`src/rtl/data_store_buffer.sv`:
```
// Posted-write store buffer between the CPU store port and data memory; stores drain when the
// shared address path is free. Optional load forwarding is enabled with `define STORE_BUF_FWD_EN.
module data_store_buffer #(
    parameter int DEPTH      = 4,
    parameter int ADDR_WIDTH = 32,
    parameter int DATA_WIDTH = 32
) (
    input  logic                  clk,
    input  logic                  rst,
    input  logic                  cpu_wr_en,
    input  logic [ADDR_WIDTH-1:0] cpu_wr_addr,
    input  logic [DATA_WIDTH-1:0] cpu_wr_data,
    input  logic [3:0]            cpu_wr_be,
    input  logic                  cpu_rd_en,
    input  logic [ADDR_WIDTH-1:0] cpu_rd_addr,
    input  logic                  cpu_rd_word,
    output logic                  buf_full_stall,
    output logic                  rd_hazard_stall,
    output logic                  fwd_valid,
    output logic [DATA_WIDTH-1:0] fwd_data,
    output logic                  mem_wr_en,
    output logic [ADDR_WIDTH-1:0] mem_wr_addr,
    output logic [DATA_WIDTH-1:0] mem_wr_data,
    output logic [3:0]            mem_wr_be,
    output logic                  mem_addr_sel_wr
);

    localparam int PTR_W = $clog2(DEPTH);
    localparam int CNT_W = PTR_W + 1;

    logic [DEPTH-1:0]      valid_q;
    logic [ADDR_WIDTH-1:0] addr_q [DEPTH];
    logic [DATA_WIDTH-1:0] data_q [DEPTH];
    logic [3:0]            be_q   [DEPTH];

    logic [PTR_W-1:0] wr_ptr_q, wr_ptr_d;
    logic [PTR_W-1:0] rd_ptr_q, rd_ptr_d;
    logic [CNT_W-1:0] count_q, count_d;

    logic             full_s;
    logic             enq_s;
    logic             drain_s;
    logic             hit_s;
    logic [PTR_W-1:0] yng_s;
    logic [PTR_W-1:0] idx_s;
    logic             fwd_grant_s;

    assign full_s = (count_q == CNT_W'(DEPTH));
    assign enq_s  = cpu_wr_en && !full_s;

    // Word-address match against pending entries, walking oldest to youngest so the last hit wins
    always_comb begin
        hit_s = 1'b0;
        yng_s = '0;
        idx_s = '0;
        for (int i = 0; i < DEPTH; i++) begin
            idx_s = rd_ptr_q + PTR_W'(i);
            if (cpu_rd_en && valid_q[idx_s] &&
                (addr_q[idx_s][ADDR_WIDTH-1:2] == cpu_rd_addr[ADDR_WIDTH-1:2])) begin
                hit_s = 1'b1;
                yng_s = idx_s;
            end else begin
                hit_s = hit_s;
            end
        end
    end

`ifdef STORE_BUF_FWD_EN
    // Only a full-word load fully covered by the youngest matching store can be forwarded
    always_comb begin
        fwd_grant_s = 1'b0;
        if (cpu_rd_en && cpu_rd_word && hit_s && (be_q[yng_s] == 4'b1111)) begin
            fwd_grant_s = 1'b1;
        end else begin
            fwd_grant_s = 1'b0;
        end
    end
    assign fwd_valid = fwd_grant_s;
    assign fwd_data  = fwd_grant_s ? data_q[yng_s] : {DATA_WIDTH{1'b0}};

    logic unused_s;
    assign unused_s = ^cpu_rd_addr[1:0];
`else
    assign fwd_grant_s = 1'b0;
    assign fwd_valid   = 1'b0;
    assign fwd_data    = {DATA_WIDTH{1'b0}};

    logic unused_s;
    assign unused_s = ^{cpu_rd_addr[1:0], cpu_rd_word, yng_s};
`endif

    assign rd_hazard_stall = hit_s && !fwd_grant_s;
    assign buf_full_stall  = full_s;

    // A matching load keeps draining so its stall clears; an unrelated load owns the address path
    assign drain_s         = !rst && (count_q != '0) && (!cpu_rd_en || rd_hazard_stall);
    assign mem_wr_en       = drain_s;
    assign mem_addr_sel_wr = drain_s;
    assign mem_wr_addr     = addr_q[rd_ptr_q];
    assign mem_wr_data     = data_q[rd_ptr_q];
    assign mem_wr_be       = be_q[rd_ptr_q];

    // Pointer and occupancy next-state
    always_comb begin
        wr_ptr_d = wr_ptr_q;
        rd_ptr_d = rd_ptr_q;
        count_d  = count_q;
        if (enq_s) begin
            wr_ptr_d = wr_ptr_q + PTR_W'(1);
        end else begin
            wr_ptr_d = wr_ptr_q;
        end
        if (drain_s) begin
            rd_ptr_d = rd_ptr_q + PTR_W'(1);
        end else begin
            rd_ptr_d = rd_ptr_q;
        end
        case ({enq_s, drain_s})
            2'b10:   count_d = count_q + CNT_W'(1);
            2'b01:   count_d = count_q - CNT_W'(1);
            default: count_d = count_q;
        endcase
    end

    // Pointer and occupancy registers
    always_ff @(posedge clk) begin
        if (rst) begin
            wr_ptr_q <= '0;
            rd_ptr_q <= '0;
            count_q  <= '0;
        end else begin
            wr_ptr_q <= wr_ptr_d;
            rd_ptr_q <= rd_ptr_d;
            count_q  <= count_d;
        end
    end

    // Entry storage; drain and enqueue never target the same slot in one cycle
    always_ff @(posedge clk) begin
        if (rst) begin
            valid_q <= '0;
            for (int i = 0; i < DEPTH; i++) begin
                addr_q[i] <= '0;
                data_q[i] <= '0;
                be_q[i]   <= 4'b0000;
            end
        end else begin
            if (drain_s) begin
                valid_q[rd_ptr_q] <= 1'b0;
            end
            if (enq_s) begin
                valid_q[wr_ptr_q] <= 1'b1;
                addr_q[wr_ptr_q]  <= cpu_wr_addr;
                data_q[wr_ptr_q]  <= cpu_wr_data;
                be_q[wr_ptr_q]    <= cpu_wr_be;
            end
        end
    end

endmodule

```
`config.mk`:
```
export PLATFORM = ihp-sg13g2
export DESIGN_NAME = data_store_buffer
export DESIGN_NICKNAME = d
export VERILOG_FILES = /design/src/rtl/data_store_buffer.sv
export SDC_FILE = /design/constraint.sdc
export NUM_CORES = 1
export LEC_CHECK = 0
export BUFFER_PORTS_ARGS = -buffer_cell sg13g2_buf_2
export CAP_MARGIN = 20
export CORE_MARGIN = 35
export CORE_UTILIZATION = 50
export CTS_CLUSTER_DIAMETER = 60
export CTS_CLUSTER_SIZE = 5
export DETAILED_ROUTE_END_ITERATION = 10
export PLACE_DENSITY = 0.75
export RECOVER_POWER = 50
export REMOVE_ABC_BUFFERS = 1
export SLEW_MARGIN = 20
export SYNTH_ARGS = -nofsm -noshare
export SYNTH_HDL_FRONTEND = slang
export SYNTH_SLANG_ARGS = --single-unit
```
`constraint.sdc`:
```
create_clock -name clk -period 2.1 [get_ports clk]
set_clock_uncertainty 0.1 [all_clocks]
set_input_delay 0 -clock clk [delete_from_list [all_inputs] [get_ports clk]]
set_output_delay 0 -clock clk [all_outputs]
set_load 0.02 [all_outputs]
```
# Yosys cells after proc, flatten, opt, wreduce, memory -nomap -nowiden
# Memories as Yosys holds them, arrays and structs flattened. A register that Yosys moved wholly into a read port is not among the register bits.
# Cells that the tools add are included.
# op_classes
order_cmp,7
reduce_logical,22
bitwise,3
muxes,40
n_eq_ne,7
addsub,6
# op_table
operator,count
== test 30 bit,4
two-way mux 32 bit,2
OR reduction 32 bit,2
two-way mux 1 bit,18
two-way mux 2 bit,9
two-way mux 4 bit,4
"less-than comparator 2 x 3 -> 1 bit, second input constant",5
logical AND 1 bit,13
binary-select mux 1 bit (select 2 bit),4
one-hot mux 3 bit (2 select lines),1
"adder 2 x 1 -> 2 bit, second input constant",2
"adder 2 bit, second input constant",2
bitwise AND 4 bit,1
demux 1 bit (select 2 bit),2
"greater-or-equal comparator 2 x 1 -> 1 bit, second input constant",2
NOT 4 bit,1
OR 4 bit,1
OR reduction 4 bit,1
"adder 3 x 1 -> 3 bit, second input constant",1
"== test 3 bit, second input constant",1
logical NOT 1 bit,3
nonzero test 3 bit,1
"subtractor 3 x 1 -> 3 bit, second input constant",1
"== test 2 x 1 -> 1 bit, second input constant",1
3 further kinds,3
# totals
wordCells,92
n_memories,3
in_bits,105
ff_bits,11
output_inout_bits,105
ramBits,272
# mem_list
memory,depth,width,rd,rd_ports_with_merged_regs,write_ports,line_no,text
addr_q,4,32,4,1,4,32,logic [ADDR_WIDTH-1:0] addr_q [DEPTH];
data_q,4,32,1,1,4,33,logic [DATA_WIDTH-1:0] data_q [DEPTH];
be_q,4,4,1,1,4,34,logic [3:0] be_q [DEPTH];

# Depth between registers and ports, before layout
# Gate-level depths: netlist of the first run.
# logic_depth
word_depth,14
depth_mapped,14
ltp_nobuf,9

# Least setup slack after synthesis of the first run
# Ideal clock, no wire load.
# synth_path
path_kind,register to register
startpoint,reg (tool-made name)
endpoint,reg count_q[0]
setup_time_ps,122
path_stages_with_launch,13
slack_ps,188
t_arrival_ps,1690
required_time_ps,1878
path_cell_list,dfrbpq_1 -> buf_16 -> buf_16 -> mux4_1 -> xnor2_1 -> nand4_1 -> nor4_1 -> nand4_1 -> nand3_1 -> nor3_2 -> nor2_1 -> buf_4 -> mux2_1
# synth_lines
item,line_no,text
end signal: assignment,134,count_q <= count_d;
end: declaration,38,"logic [CNT_W-1:0] count_q, count_d;"

==> key figures, run 1 <==
Critical path
  • Worst r2r path cells: 13
  • Worst setup EP type: output port
  • R2R setup slack: -170 ps
  • Crit path DAT: about 2200 ps
  • Crit Path Class: register to output port
  • Setup crit end: mem_addr_sel_wr
  • WP data required: approximately 2000 ps
  • Worst setup SP type: register
  • Reg-to-reg endpoint: count_q[0]$_SDFFE_PP0P_
  • Critical Path Fanout Max: 6

Logic synthesis
  • Syn Area/Cell: 17.0 sq um
  • Leading post-synthesis cells by cell area: dfrbpq_1 41%, mux4_1 15%, nand2_1 9.2%
  • Synth cell types: 35
  • Synth Instances: 1,988
  • Post-Syn Area: approximately 0.034 sq mm
  • Yosys reg bits: 285
  • Largest area contributor in the netlist: dfrbpq_1
  • YS warnings: 1
  • Ys flop type: dfrbpq_1
  • Top cell type's share of synthesized area: 41.2%
  • Sequential share of the synthesized area: around 40%

Die
  • Tap Cells: 0
  • Num ports: 210
  • # rows: between 60 and 70
  • Die Span Y: ~330 microns
  • Die area: 0.109 sq mm
  • Core Box Area: 0.0669 sq mm
  • Starting Density: about half
  • DIE WIDTH: 330 microns

Final layout
  • Post-route cell area: roughly 0.043 sq mm
  • Filler cell count: 3,142
  • Commonest non-fill, non-tap cell in the layout: nand2_1
  • Area of the multi-input gates: 0.0168 sq mm
  • Sequential Area: 0.0140 sq mm
  • Post-route insts no fill: 2,656
  • Area Overhead vs Synth: 28.1%
  • N_diodes: 0
  • Nets: 2,752
  • Share of layout cells above drive strength 1: 14.9%
  • Commonest non-fill, non-tap cells in the layout: 428 x nand2_1, 290 x a21oi_1, 285 x tiehi, 282 x dfrbpq_1, 247 x buf_1

STA
  • Setup repair after global routing missed its margin: true
  • Slew Viols, Final: 0
  • Fmax: 0.432 GHz
  • Final setup viols: 14
  • Setup WS post-layout: -213 ps
  • Max-fanout violation count: 1
  • Hold Vio Cnt, Final: 0
  • Slew Limit Headroom: 82.5%
  • Final Critical Period: ~2300 ps
  • Worst-Margin Slew: 438 ps
  • Final Cycle Share: 110%

Clock tree
  • Total clock sinks: 285
  • Bufs on Longest Clock Path: 3
  • CTS root buf: buf_8
  • CTS tree: built
  • Latest clock arrival within the worst-skew pair: 400 ps
  • H-tree depth: 4
  • Num CTS Buffers: 77
  • Clock transition at the registers of the reported paths: around 20 ps

Power and ir drop
  • Leak: 1790 nW
  • Total power per unit cell area: approximately 410 mW/mm^2
  • Sequential share of power: 42.9%
  • Comb pwr share: 13.5%
  • Clk pwr share: between 40% and 50%
  • NetSw: around 3.4 mW
  • Switching fraction of total power: 19.1%
  • Cell-internal power: 14.5 mW
  • Peak VDD IR: 13.4 mV

GRT
  • Total GRT Usage: 10.4%
  • Initial antenna violation count: 0
  • Vias in the first global route: 16,800
  • First-pass GRT wire length: 130,000 microns
  • Largest net degree at the start of global routing: 17
  • Total grt overflow: 0

Detailed routing
  • Wire length on Metal3: 38,100 microns
  • Routed len/inst: between 30 and 40 microns
  • Vias: 17,000
  • Metal4 wire length: 6230 microns
  • DR iter-0 viols: 1,267
  • Post-Route WL: 89,100 microns
  • Metal2 WL: 44,600 microns
  • Vias/cell: 6.41
  • Drt pass-1 iters: 5
  • Residual DRC: 0
  • Routed Antenna Nets: 0

Placement
  • Placed cells: ~2,500
  • Dpl hpwl: 68,900 microns
  • RePlAce Congestion: 0.542
  • DP Area: 0.0377 sq mm
  • Port bufs: 173

Hold path
  • HP Class: input port to register

Outcome
  • Failing checks: max-fanout violations, negative setup slack
  • Status: finished, violations left

Flow run
  • Max_cap viols: 0
metal layers:
layer / global-route usage, % / part of all wire [%] / vias to the layer above
Metal5: 0.0157 / 0.094 / -
Metal4: 0.875 / 7.0 / 15
Metal3: 15.8 / 43 / 832
Metal2: 25.9 / 50 / 7995
Metal1: - / - / 8189
stage by stage:
| step | utilization, % | setup WS, ps | hold slack [ps] | power [mW] | setup TNS [ps] |
|---|---|---|---|---|---|
| 6_report | 64.9 | -213 | 77.7 | 18.0 | -1810 |
| 5_1_grt | 64.9 | -331 | 32.1 | 18.4 | -3060 |
| 4_1_cts | 64.6 | -170 | 5.41 | 17.9 | -789 |
| 3_5_place_dp | 56.3 | -320 | 96.5 | 9.93 | -3310 |
| 3_3_place_gp | 56.3 | -282 | 89.9 | 9.88 | -2820 |
| 2_1_floorplan | - | -3710 | -47.3 | 9.45 | -654880 |
power groups by stage:
stage	Sequential, mW	Combinational [mW]	Clock [mW]
6_report	7.70	2.43	7.82
5_1_grt	7.71	2.56	8.08
4_1_cts	7.70	2.36	7.83
3_5_place_dp	7.74	2.18	0
3_3_place_gp	7.74	2.15	0
2_1_floorplan	7.87	1.59	0
flip-flops by register name, indices dropped and copies added, names as in the netlist, named ones only:
signal / count
addr_q: 128
data_q: 128
be_q: 16
valid_q: 4
count_q: 3
rd_ptr_q: 2
wr_ptr_q: 2
cells in the mapped netlist, drive strengths merged, types with 2 or more instances:
cell type and number:
xor2 18, nor2 27, and2 9, inv 23, or4 3, nor2b 4
o21ai 14, nand3 154, mux4 134, or3 2, a22oi 8, or2 3
nor3 11, nor4 18, nand2b 8, buf 339, nand4 31, dfrbpq 285
mux2 61, a221oi 8, a21oi 291, and4 3, nand2 429, xnor2 101
final cells by class:
cell class	instances	area share [%]
clock buffer	83	8.52
clock inverter	5	0.0794
inverter	23	0.293
multi-input combinational	1339	38.6
sequential	285	32.2
tie	318	5.32
timing repair buffer	603	15.0
what timing repair did:
item,in CTS,in global routing
endpoints found under the setup margin,25,70
pin swaps,40,27
setup buffers,37,11
hold buffers,70,0
hold endpoints to repair,278,0
gates resized for setup,51,19
cells by family after synthesis:
family | after synthesis | share of synthesized area, %
AND/OR/NAND/NOR | 703 | 16.9
AO/OA/AOI/OAI | 322 | 8.80
other | 2 | 0.0428
buffers and inverters | 362 | 9.60
flip-flops | 285 | 41.2
XOR/XNOR | 119 | 5.10
multiplexers | 195 | 18.3
how the worst min path moves through the flow:
stage          cells past startpoint       startpoint  slack (ps)                           to
2_1_floorplan                      1              rst         -50   addr_q[0][0]$_SDFFCE_PN0P_
4_1_cts                            4     cpu_wr_be[1]           5     be_q[1][1]$_SDFFCE_PN0P_
3_3_place_gp                       3     cpu_wr_be[3]          90     be_q[1][3]$_SDFFCE_PN0P_
6_report                           4   cpu_wr_addr[0]          80   addr_q[2][0]$_SDFFCE_PN0P_
3_5_place_dp                       3   cpu_wr_data[3]         100   data_q[1][3]$_SDFFCE_PN0P_
5_1_grt                            4  cpu_wr_data[12]          30  data_q[2][12]$_SDFFCE_PN0P_
worst max-delay path, cell delays in order (launching register included):
cell and delay [ps]:
dfrbpq_2 270, buf_8 140, mux4_1 240, xnor2_1 180
nand4_1 180, nor4_2 170, nand4_1 170, nand3_1 110
nor3_2 80, nor2_2 100, buf_8 100, buf_8 70
(Power assumes the default switching activity.)
==> inputs of run 2 (changes only) <==
clock period = 2.91 ns   (was 2.1 ns; I/O delays follow)
==> key figures, run 2 (synthesized netlist as in run 1, its figures left out) <==
STA
  • Slew Limit Headroom: 79.8% (-2.8 points)
  • Final Critical Period: 2750 ps
  • Hold_ws: 81.1 ps (+3.41 ps)
  • Setup WS post-layout: 156 ps (+369 ps)
  • Fmax: 0.363 GHz
  • Final TNS setup: 0 ps (+1810 ps)
  • Final Cycle Share: 94.7%
  • Worst-Margin Slew: 507 ps (+69.3 ps)
  • Slew Viols, Final: 0 (unchanged)
  • Final setup viols: 0 (-14)
  • Hold Vio Cnt, Final: 0 (unchanged)
  • Max-fanout violation count: 1 (unchanged)
  • Setup repair after global routing missed its margin: false

Detailed routing
  • Residual DRC: 0 (unchanged)
  • Vias/cell: 6.48 (+1.1%)
  • Vias: 16,300 (-4.0%)
  • DR iter-0 viols: 1,191 (-6.0%)
  • Drt pass-1 iters: 5 (unchanged)
  • Routed len/inst: 34.0 microns (+1.3%)
  • Routed Antenna Nets: 0 (unchanged)
  • Post-Route WL: 85,700 microns (-3.8%)

Critical path
  • WP data required: 2810 ps (+810 ps)
  • Worst setup EP type: output port
  • Worst setup SP type: register
  • Critical Path Fanout Max: 8 (+2)
  • Crit Path Class: register to output port
  • Crit path DAT: 2650 ps (+440 ps)

Power and ir drop
  • Total power per unit cell area: 311 mW/mm^2 (-25%)
  • Cell-internal power: 10.4 mW (-29%)
  • Peak VDD IR: 6.85 mV (-49%)
  • Power consumption: 12.8 mW (-29%)
  • Switching fraction of total power: 18.9% (-0.17 points)
  • Clk pwr share: 44.5% (+0.9 points)
  • Leak: 1870 nW (+4.6%)
  • NetSw: 2.42 mW (-29%)
  • Sequential share of power: 43.5% (+0.6 points)
  • Comb pwr share: 12.1% (-1.4 points)

Final layout
  • N_diodes: 0 (unchanged)
  • Commonest non-fill, non-tap cells in the layout: 429 x nand2_1, 291 x a21oi_1, 285 x tiehi, 284 x dfrbpq_1, 243 x buf_1
  • Share of layout cells above drive strength 1: 9.76% (-5.2 points)
  • Post-route insts no fill: 2,521 (-5.1%)
  • Filler cell count: 3,296 (+4.9%)
  • Post-Route Utilization: 61.5% (-3.4 points)
  • Commonest non-fill, non-tap cell in the layout: nand2_1
  • Nets: 2,617 (-4.9%)
  • Top flop regs: addr_q: 128 flops, data_q: 128 flops, be_q: 16 flops
  • Post-route cell area: 0.0412 sq mm (-5.2%)
  • Area Overhead vs Synth: 21.5%

GRT
  • Total GRT Usage: 10.0% (-0.36 points)
  • Vias in the first global route: 16,300 (-3.1%)
  • Largest net degree at the start of global routing: 17 (unchanged)
  • First-pass GRT wire length: 126,000 microns (-3.4%)
  • Total grt overflow: 0 (unchanged)
  • Initial antenna violation count: 0 (unchanged)

Placement
  • DP Area: 0.0363 sq mm (-3.7%)
  • RePlAce Congestion: 0.547 (+0.92%)
  • Placed cells: 2,361 (-3.9%)
  • Port bufs: 173 (unchanged)
  • Dpl hpwl: 67,100 microns (-2.6%)
  • DP Worst Slack: 233 ps (+553 ps)

Hold path
  • HP Class: input port to register

Clock tree
  • CTS tree: built
  • CTS root buf: buf_8
  • Total clock sinks: 285 (unchanged)
  • Post CTS Setup Buffer Count: 0 (-100%)
  • Clock transition at the registers of the reported paths: 20 ps (about the same)
  • H-tree depth: 4 (unchanged)
  • Num CTS Buffers: 77 (unchanged)
  • Bufs on Longest Clock Path: 3 (unchanged)
  • Latest clock arrival within the worst-skew pair: 400 ps (about the same)

Die
  • Core Box Area: 0.0669 sq mm (unchanged)
  • # rows: 68 (unchanged)
  • Num ports: 210 (unchanged)
  • Die area: 0.109 sq mm (unchanged)
  • DIE WIDTH: 330 microns (unchanged)
  • Tap Cells: 0 (unchanged)
  • Die Span Y: 330 microns (unchanged)
  • Starting Density: 50.7% (unchanged)

Outcome
  • Status: finished, violations left
  • Failing checks: max-fanout violations

Flow run
  • Max_cap viols: 0 (unchanged)
==> run 2: path summary, 6_finish.rpt <==
kind                                                    end                     start  cells past startpoint  slack, ps
worst min register to register         be_q[3][0]$_DFFE_PP_      be_q[3][0]$_DFFE_PP_                      2        190
worst max register to register     rd_ptr_q[1]$_SDFFE_PP0P_  rd_ptr_q[1]$_SDFFE_PP0P_                     11        380
worst min-delay path            data_q[2][31]$_SDFFCE_PN0P_           cpu_wr_data[31]                      4         80
worst max-delay path                              mem_wr_en  rd_ptr_q[1]$_SDFFE_PP0P_                     11        160
==> run 2: power groups by stage <==
stage | Clock, mW | Sequential [mW] | Combinational [mW]
2_1_floorplan | 0 | 5.68 | 1.15
3_3_place_gp | 0 | 5.59 | 1.43
3_5_place_dp | 0 | 5.59 | 1.45
4_1_cts | 5.70 | 5.56 | 1.53
5_1_grt | 5.87 | 5.57 | 1.63
6_report | 5.69 | 5.56 | 1.54
==> run 2: repair_timing <==
item | in CTS | in global routing
setup endpoints to repair | 2 | 2
hold buffers | 72 | 0
hold endpoints to repair | 278 | 0
gates resized for setup | 1 | 4
==> run 2: layer usage <==
layer	up-vias	wire, microns	part of all wire, %	GRT usage (%)
Metal5	-	81	0.095	0
Metal3	697	37600	44	15.7
Metal1	7903	-	-	-
Metal2	7731	43200	50	24.7
Metal4	14	4740	5.5	0.509
==> run 2: layout make-up <==
class / instances / area (sq um) / area share [%]
clock buffer: 85 / 3750 / 9.10
clock inverter: 3 / 16.3 / 0.0397
inverter: 23 / 127 / 0.309
multi-input combinational: 1339 / 16700 / 40.5
sequential: 285 / 14000 / 33.9
tie: 318 / 2310 / 5.61
timing repair buffer: 468 / 4340 / 10.5
==> run 2: critical path: stages (launching register included) <==
cell and delay [ps]:
dfrbpq_1 280, buf_1 220, buf_2 230, buf_1 150
mux4_1 250, xor2_1 120, nor4_2 150, nand4_1 180
nor3_2 180, nor3_2 130, nor2_2 190, buf_2 160
==> inputs of run 3 (changes only) <==
CELL_PAD_IN_SITES_DETAIL_PLACEMENT = 0   (was unset)
CELL_PAD_IN_SITES_GLOBAL_PLACEMENT = 1   (was unset)
PLACE_DENSITY = 0.9   (was 0.75)
==> key figures, run 3 (synthesized netlist as in run 1, its figures left out) <==
Die
  • Die area: 0.109 sq mm (unchanged)
  • Tap Cells: 0 (unchanged)
  • Num ports: 210 (unchanged)
  • Die Span Y: 330 microns (unchanged)
  • Core Box Area: 0.0669 sq mm (unchanged)
  • # rows: 68 (unchanged)
  • DIE WIDTH: 330 microns (unchanged)
  • Starting Density: 50.7% (unchanged)

STA
  • Setup repair after global routing missed its margin: false
  • Fmax: 0.367 GHz (+1.1%)
  • Slew Limit Headroom: 76.2% (-3.6 points)
  • Worst-Margin Slew: 597 ps (+89.4 ps)
  • Slew Viols, Final: 0 (unchanged)
  • Final setup viols: 0 (unchanged)
  • Hold Vio Cnt, Final: 0 (unchanged)
  • Max-fanout violation count: 1 (unchanged)
  • Hold_ws: 64.9 ps (-16.1 ps)
  • Final Cycle Share: 93.7% (-0.99 points)
  • Final Critical Period: 2730 ps (-28.7 ps)

Final layout
  • Commonest non-fill, non-tap cell in the layout: nand2_1
  • N_diodes: 0 (unchanged)
  • Nets: 2,630 (+0.50%)
  • Filler cell count: 3,345 (+1.5%)
  • Area Overhead vs Synth: 21.8%
  • Top flop regs: addr_q: 128 flops, data_q: 128 flops, be_q: 16 flops
  • Commonest non-fill, non-tap cells in the layout: 429 x nand2_1, 291 x a21oi_1, 285 x tiehi, 281 x dfrbpq_1, 252 x buf_1
  • Share of layout cells above drive strength 1: 10.1% (+0.30 points)

Detailed routing
  • Metal2 WL: 43,400 microns (+0.39%)
  • DR iter-0 viols: 1,069 (-10%)
  • Routed Antenna Nets: 0 (unchanged)
  • Routed len/inst: 33.7 microns (-0.82%)
  • Vias: 16,300 (-0.48%)
  • Metal4 wire length: 4180 microns (-12%)
  • Wire length on Metal3: 37,800 microns (+0.36%)
  • Vias/cell: 6.41 (-1.1%)
  • Top Layer Used: Metal5
  • Post-Route WL: 85,500 microns (-0.23%)
  • Residual DRC: 0 (unchanged)
  • Drt pass-1 iters: 5 (unchanged)

GRT
  • First-pass GRT wire length: 126,000 microns (about the same)
  • Total GRT Usage: 10.0% (+0.026 points)
  • Total grt overflow: 0 (unchanged)
  • Vias in the first global route: 16,500 (+1.1%)
  • Largest net degree at the start of global routing: 17 (unchanged)
  • Initial antenna violation count: 0 (unchanged)

Clock tree
  • H-tree depth: 4 (unchanged)
  • Bufs on Longest Clock Path: 3 (unchanged)
  • CTS tree: built
  • Total clock sinks: 285 (unchanged)
  • Latest clock arrival within the worst-skew pair: 400 ps (about the same)
  • Clock transition at the registers of the reported paths: 20 ps (about the same)
  • Num CTS Buffers: 77 (unchanged)
  • CTS root buf: buf_8
  • Post CTS Setup Buffer Count: 0 (unchanged)

Critical path
  • Worst setup SP type: register
  • Crit Path Class: register to output port
  • Critical Path Fanout Max: 8 (unchanged)
  • Crit path DAT: 2630 ps (-20 ps)
  • WP data required: 2810 ps (about the same)
  • Worst setup EP type: output port

Power and ir drop
  • NetSw: 2.41 mW (-0.17%)
  • Comb pwr share: 12.1% (about the same)
  • Peak VDD IR: 6.26 mV (-8.5%)
  • Sequential share of power: 43.6% (about the same)
  • Total power per unit cell area: 309 mW/mm^2 (-0.57%)
  • Power consumption: 12.8 mW (-0.30%)
  • Cell-internal power: 10.3 mW (-0.33%)
  • Clk pwr share: 44.3% (-0.2 points)
  • Leak: 1860 nW (-0.77%)
  • Switching fraction of total power: 18.9% (+0.024 points)

Outcome
  • Status: finished, violations left
  • Failing checks: max-fanout violations

Placement
  • Dpl hpwl: 66,500 microns (-0.89%)
  • Port bufs: 173 (unchanged)
  • RePlAce Congestion: 0.541 (-1.0%)

Flow run
  • Max_cap viols: 0 (unchanged)

Hold path
  • HP Class: input port to register
  • Hold wc startpoint: rst
==> run 3: changes by cell type in the layout (fill, tap and decap cells not counted), sizes merged <==
cell,delta
buf,+12
dlygate4sd3,-1
inv,+4
==> run 3: worst paths after layout <==
check	endpoint	cells past startpoint	slack, ps
hold / removal	data_q[1][12]$_SDFFCE_PN0P_	3	60
setup reg to reg	register	11	470
hold reg to reg	data_q[1][23]$_SDFFCE_PN0P_	2	190
setup / recovery	mem_addr_sel_wr	12	180
==> run 3: timing repair <==
item / CTS / global route
gates resized for setup: 3 / 13
hold buffers: 71 / 0
pin swaps: 0 / 1
endpoints found under the setup margin: 2 / 2
hold endpoints to repair: 275 / 0
==> run 3: final cells by class <==
| cell class | instances | area [sq um] | share of cell area, % |
|---|---|---|---|
| clock buffer | 83 | 3700 | 8.97 |
| clock inverter | 7 | 41.7 | 0.101 |
| inverter | 23 | 127 | 0.308 |
| multi-input combinational | 1339 | 16700 | 40.4 |
| sequential | 285 | 14000 | 33.9 |
| tie | 318 | 2310 | 5.59 |
| timing repair buffer | 481 | 4470 | 10.8 |
==> run 3: routing by layer <==
layer / GRT usage, % / up-vias
Metal1: - / 7933
Metal2: 24.9 / 7685
Metal3: 15.9 / 639
Metal4: 0.280 / 10
Metal5: 0.0535 / -
==> run 3: critical path, cell delays in order, from the launching register on <==
cell and delay, ps:
dfrbpq_2 250, buf_2 190, buf_2 210, mux4_1 220, xnor2_1 190, nand4_1 150
nor4_1 190, nand4_1 160, nand3_1 140, nor3_2 90, nor2_2 140, buf_1 160
buf_2 130
==> run 3: power by group through the flow <==
stage | sequential [mW] | combinational [mW] | clock, mW
final | 5.56 | 1.55 | 5.64
after global routing | 5.57 | 1.64 | 5.84
after CTS | 5.56 | 1.53 | 5.66
after detailed placement | 5.60 | 1.46 | 0
after global placement | 5.59 | 1.44 | 0
after floorplan | 5.68 | 1.15 | 0
==> run 3: stage by stage <==
| step | cell area, sq um | setup TNS (ps) | util, % | instances | setup WS (ps) |
|---|---|---|---|---|---|
| floorplan | 33000 | -435550 | - | 1965 | -2900 |
| global placement | 36400 | 0 | 54.5 | 2375 | 360 |
| detailed placement | 36400 | 0 | 54.5 | 2375 | 317 |
| CTS | 41300 | 0 | 61.8 | 2536 | 5.64 |
| global route | 41300 | 0 | 61.7 | 2536 | 55.3 |
| finish | 41300 | 0 | 61.7 | 2536 | 184 |
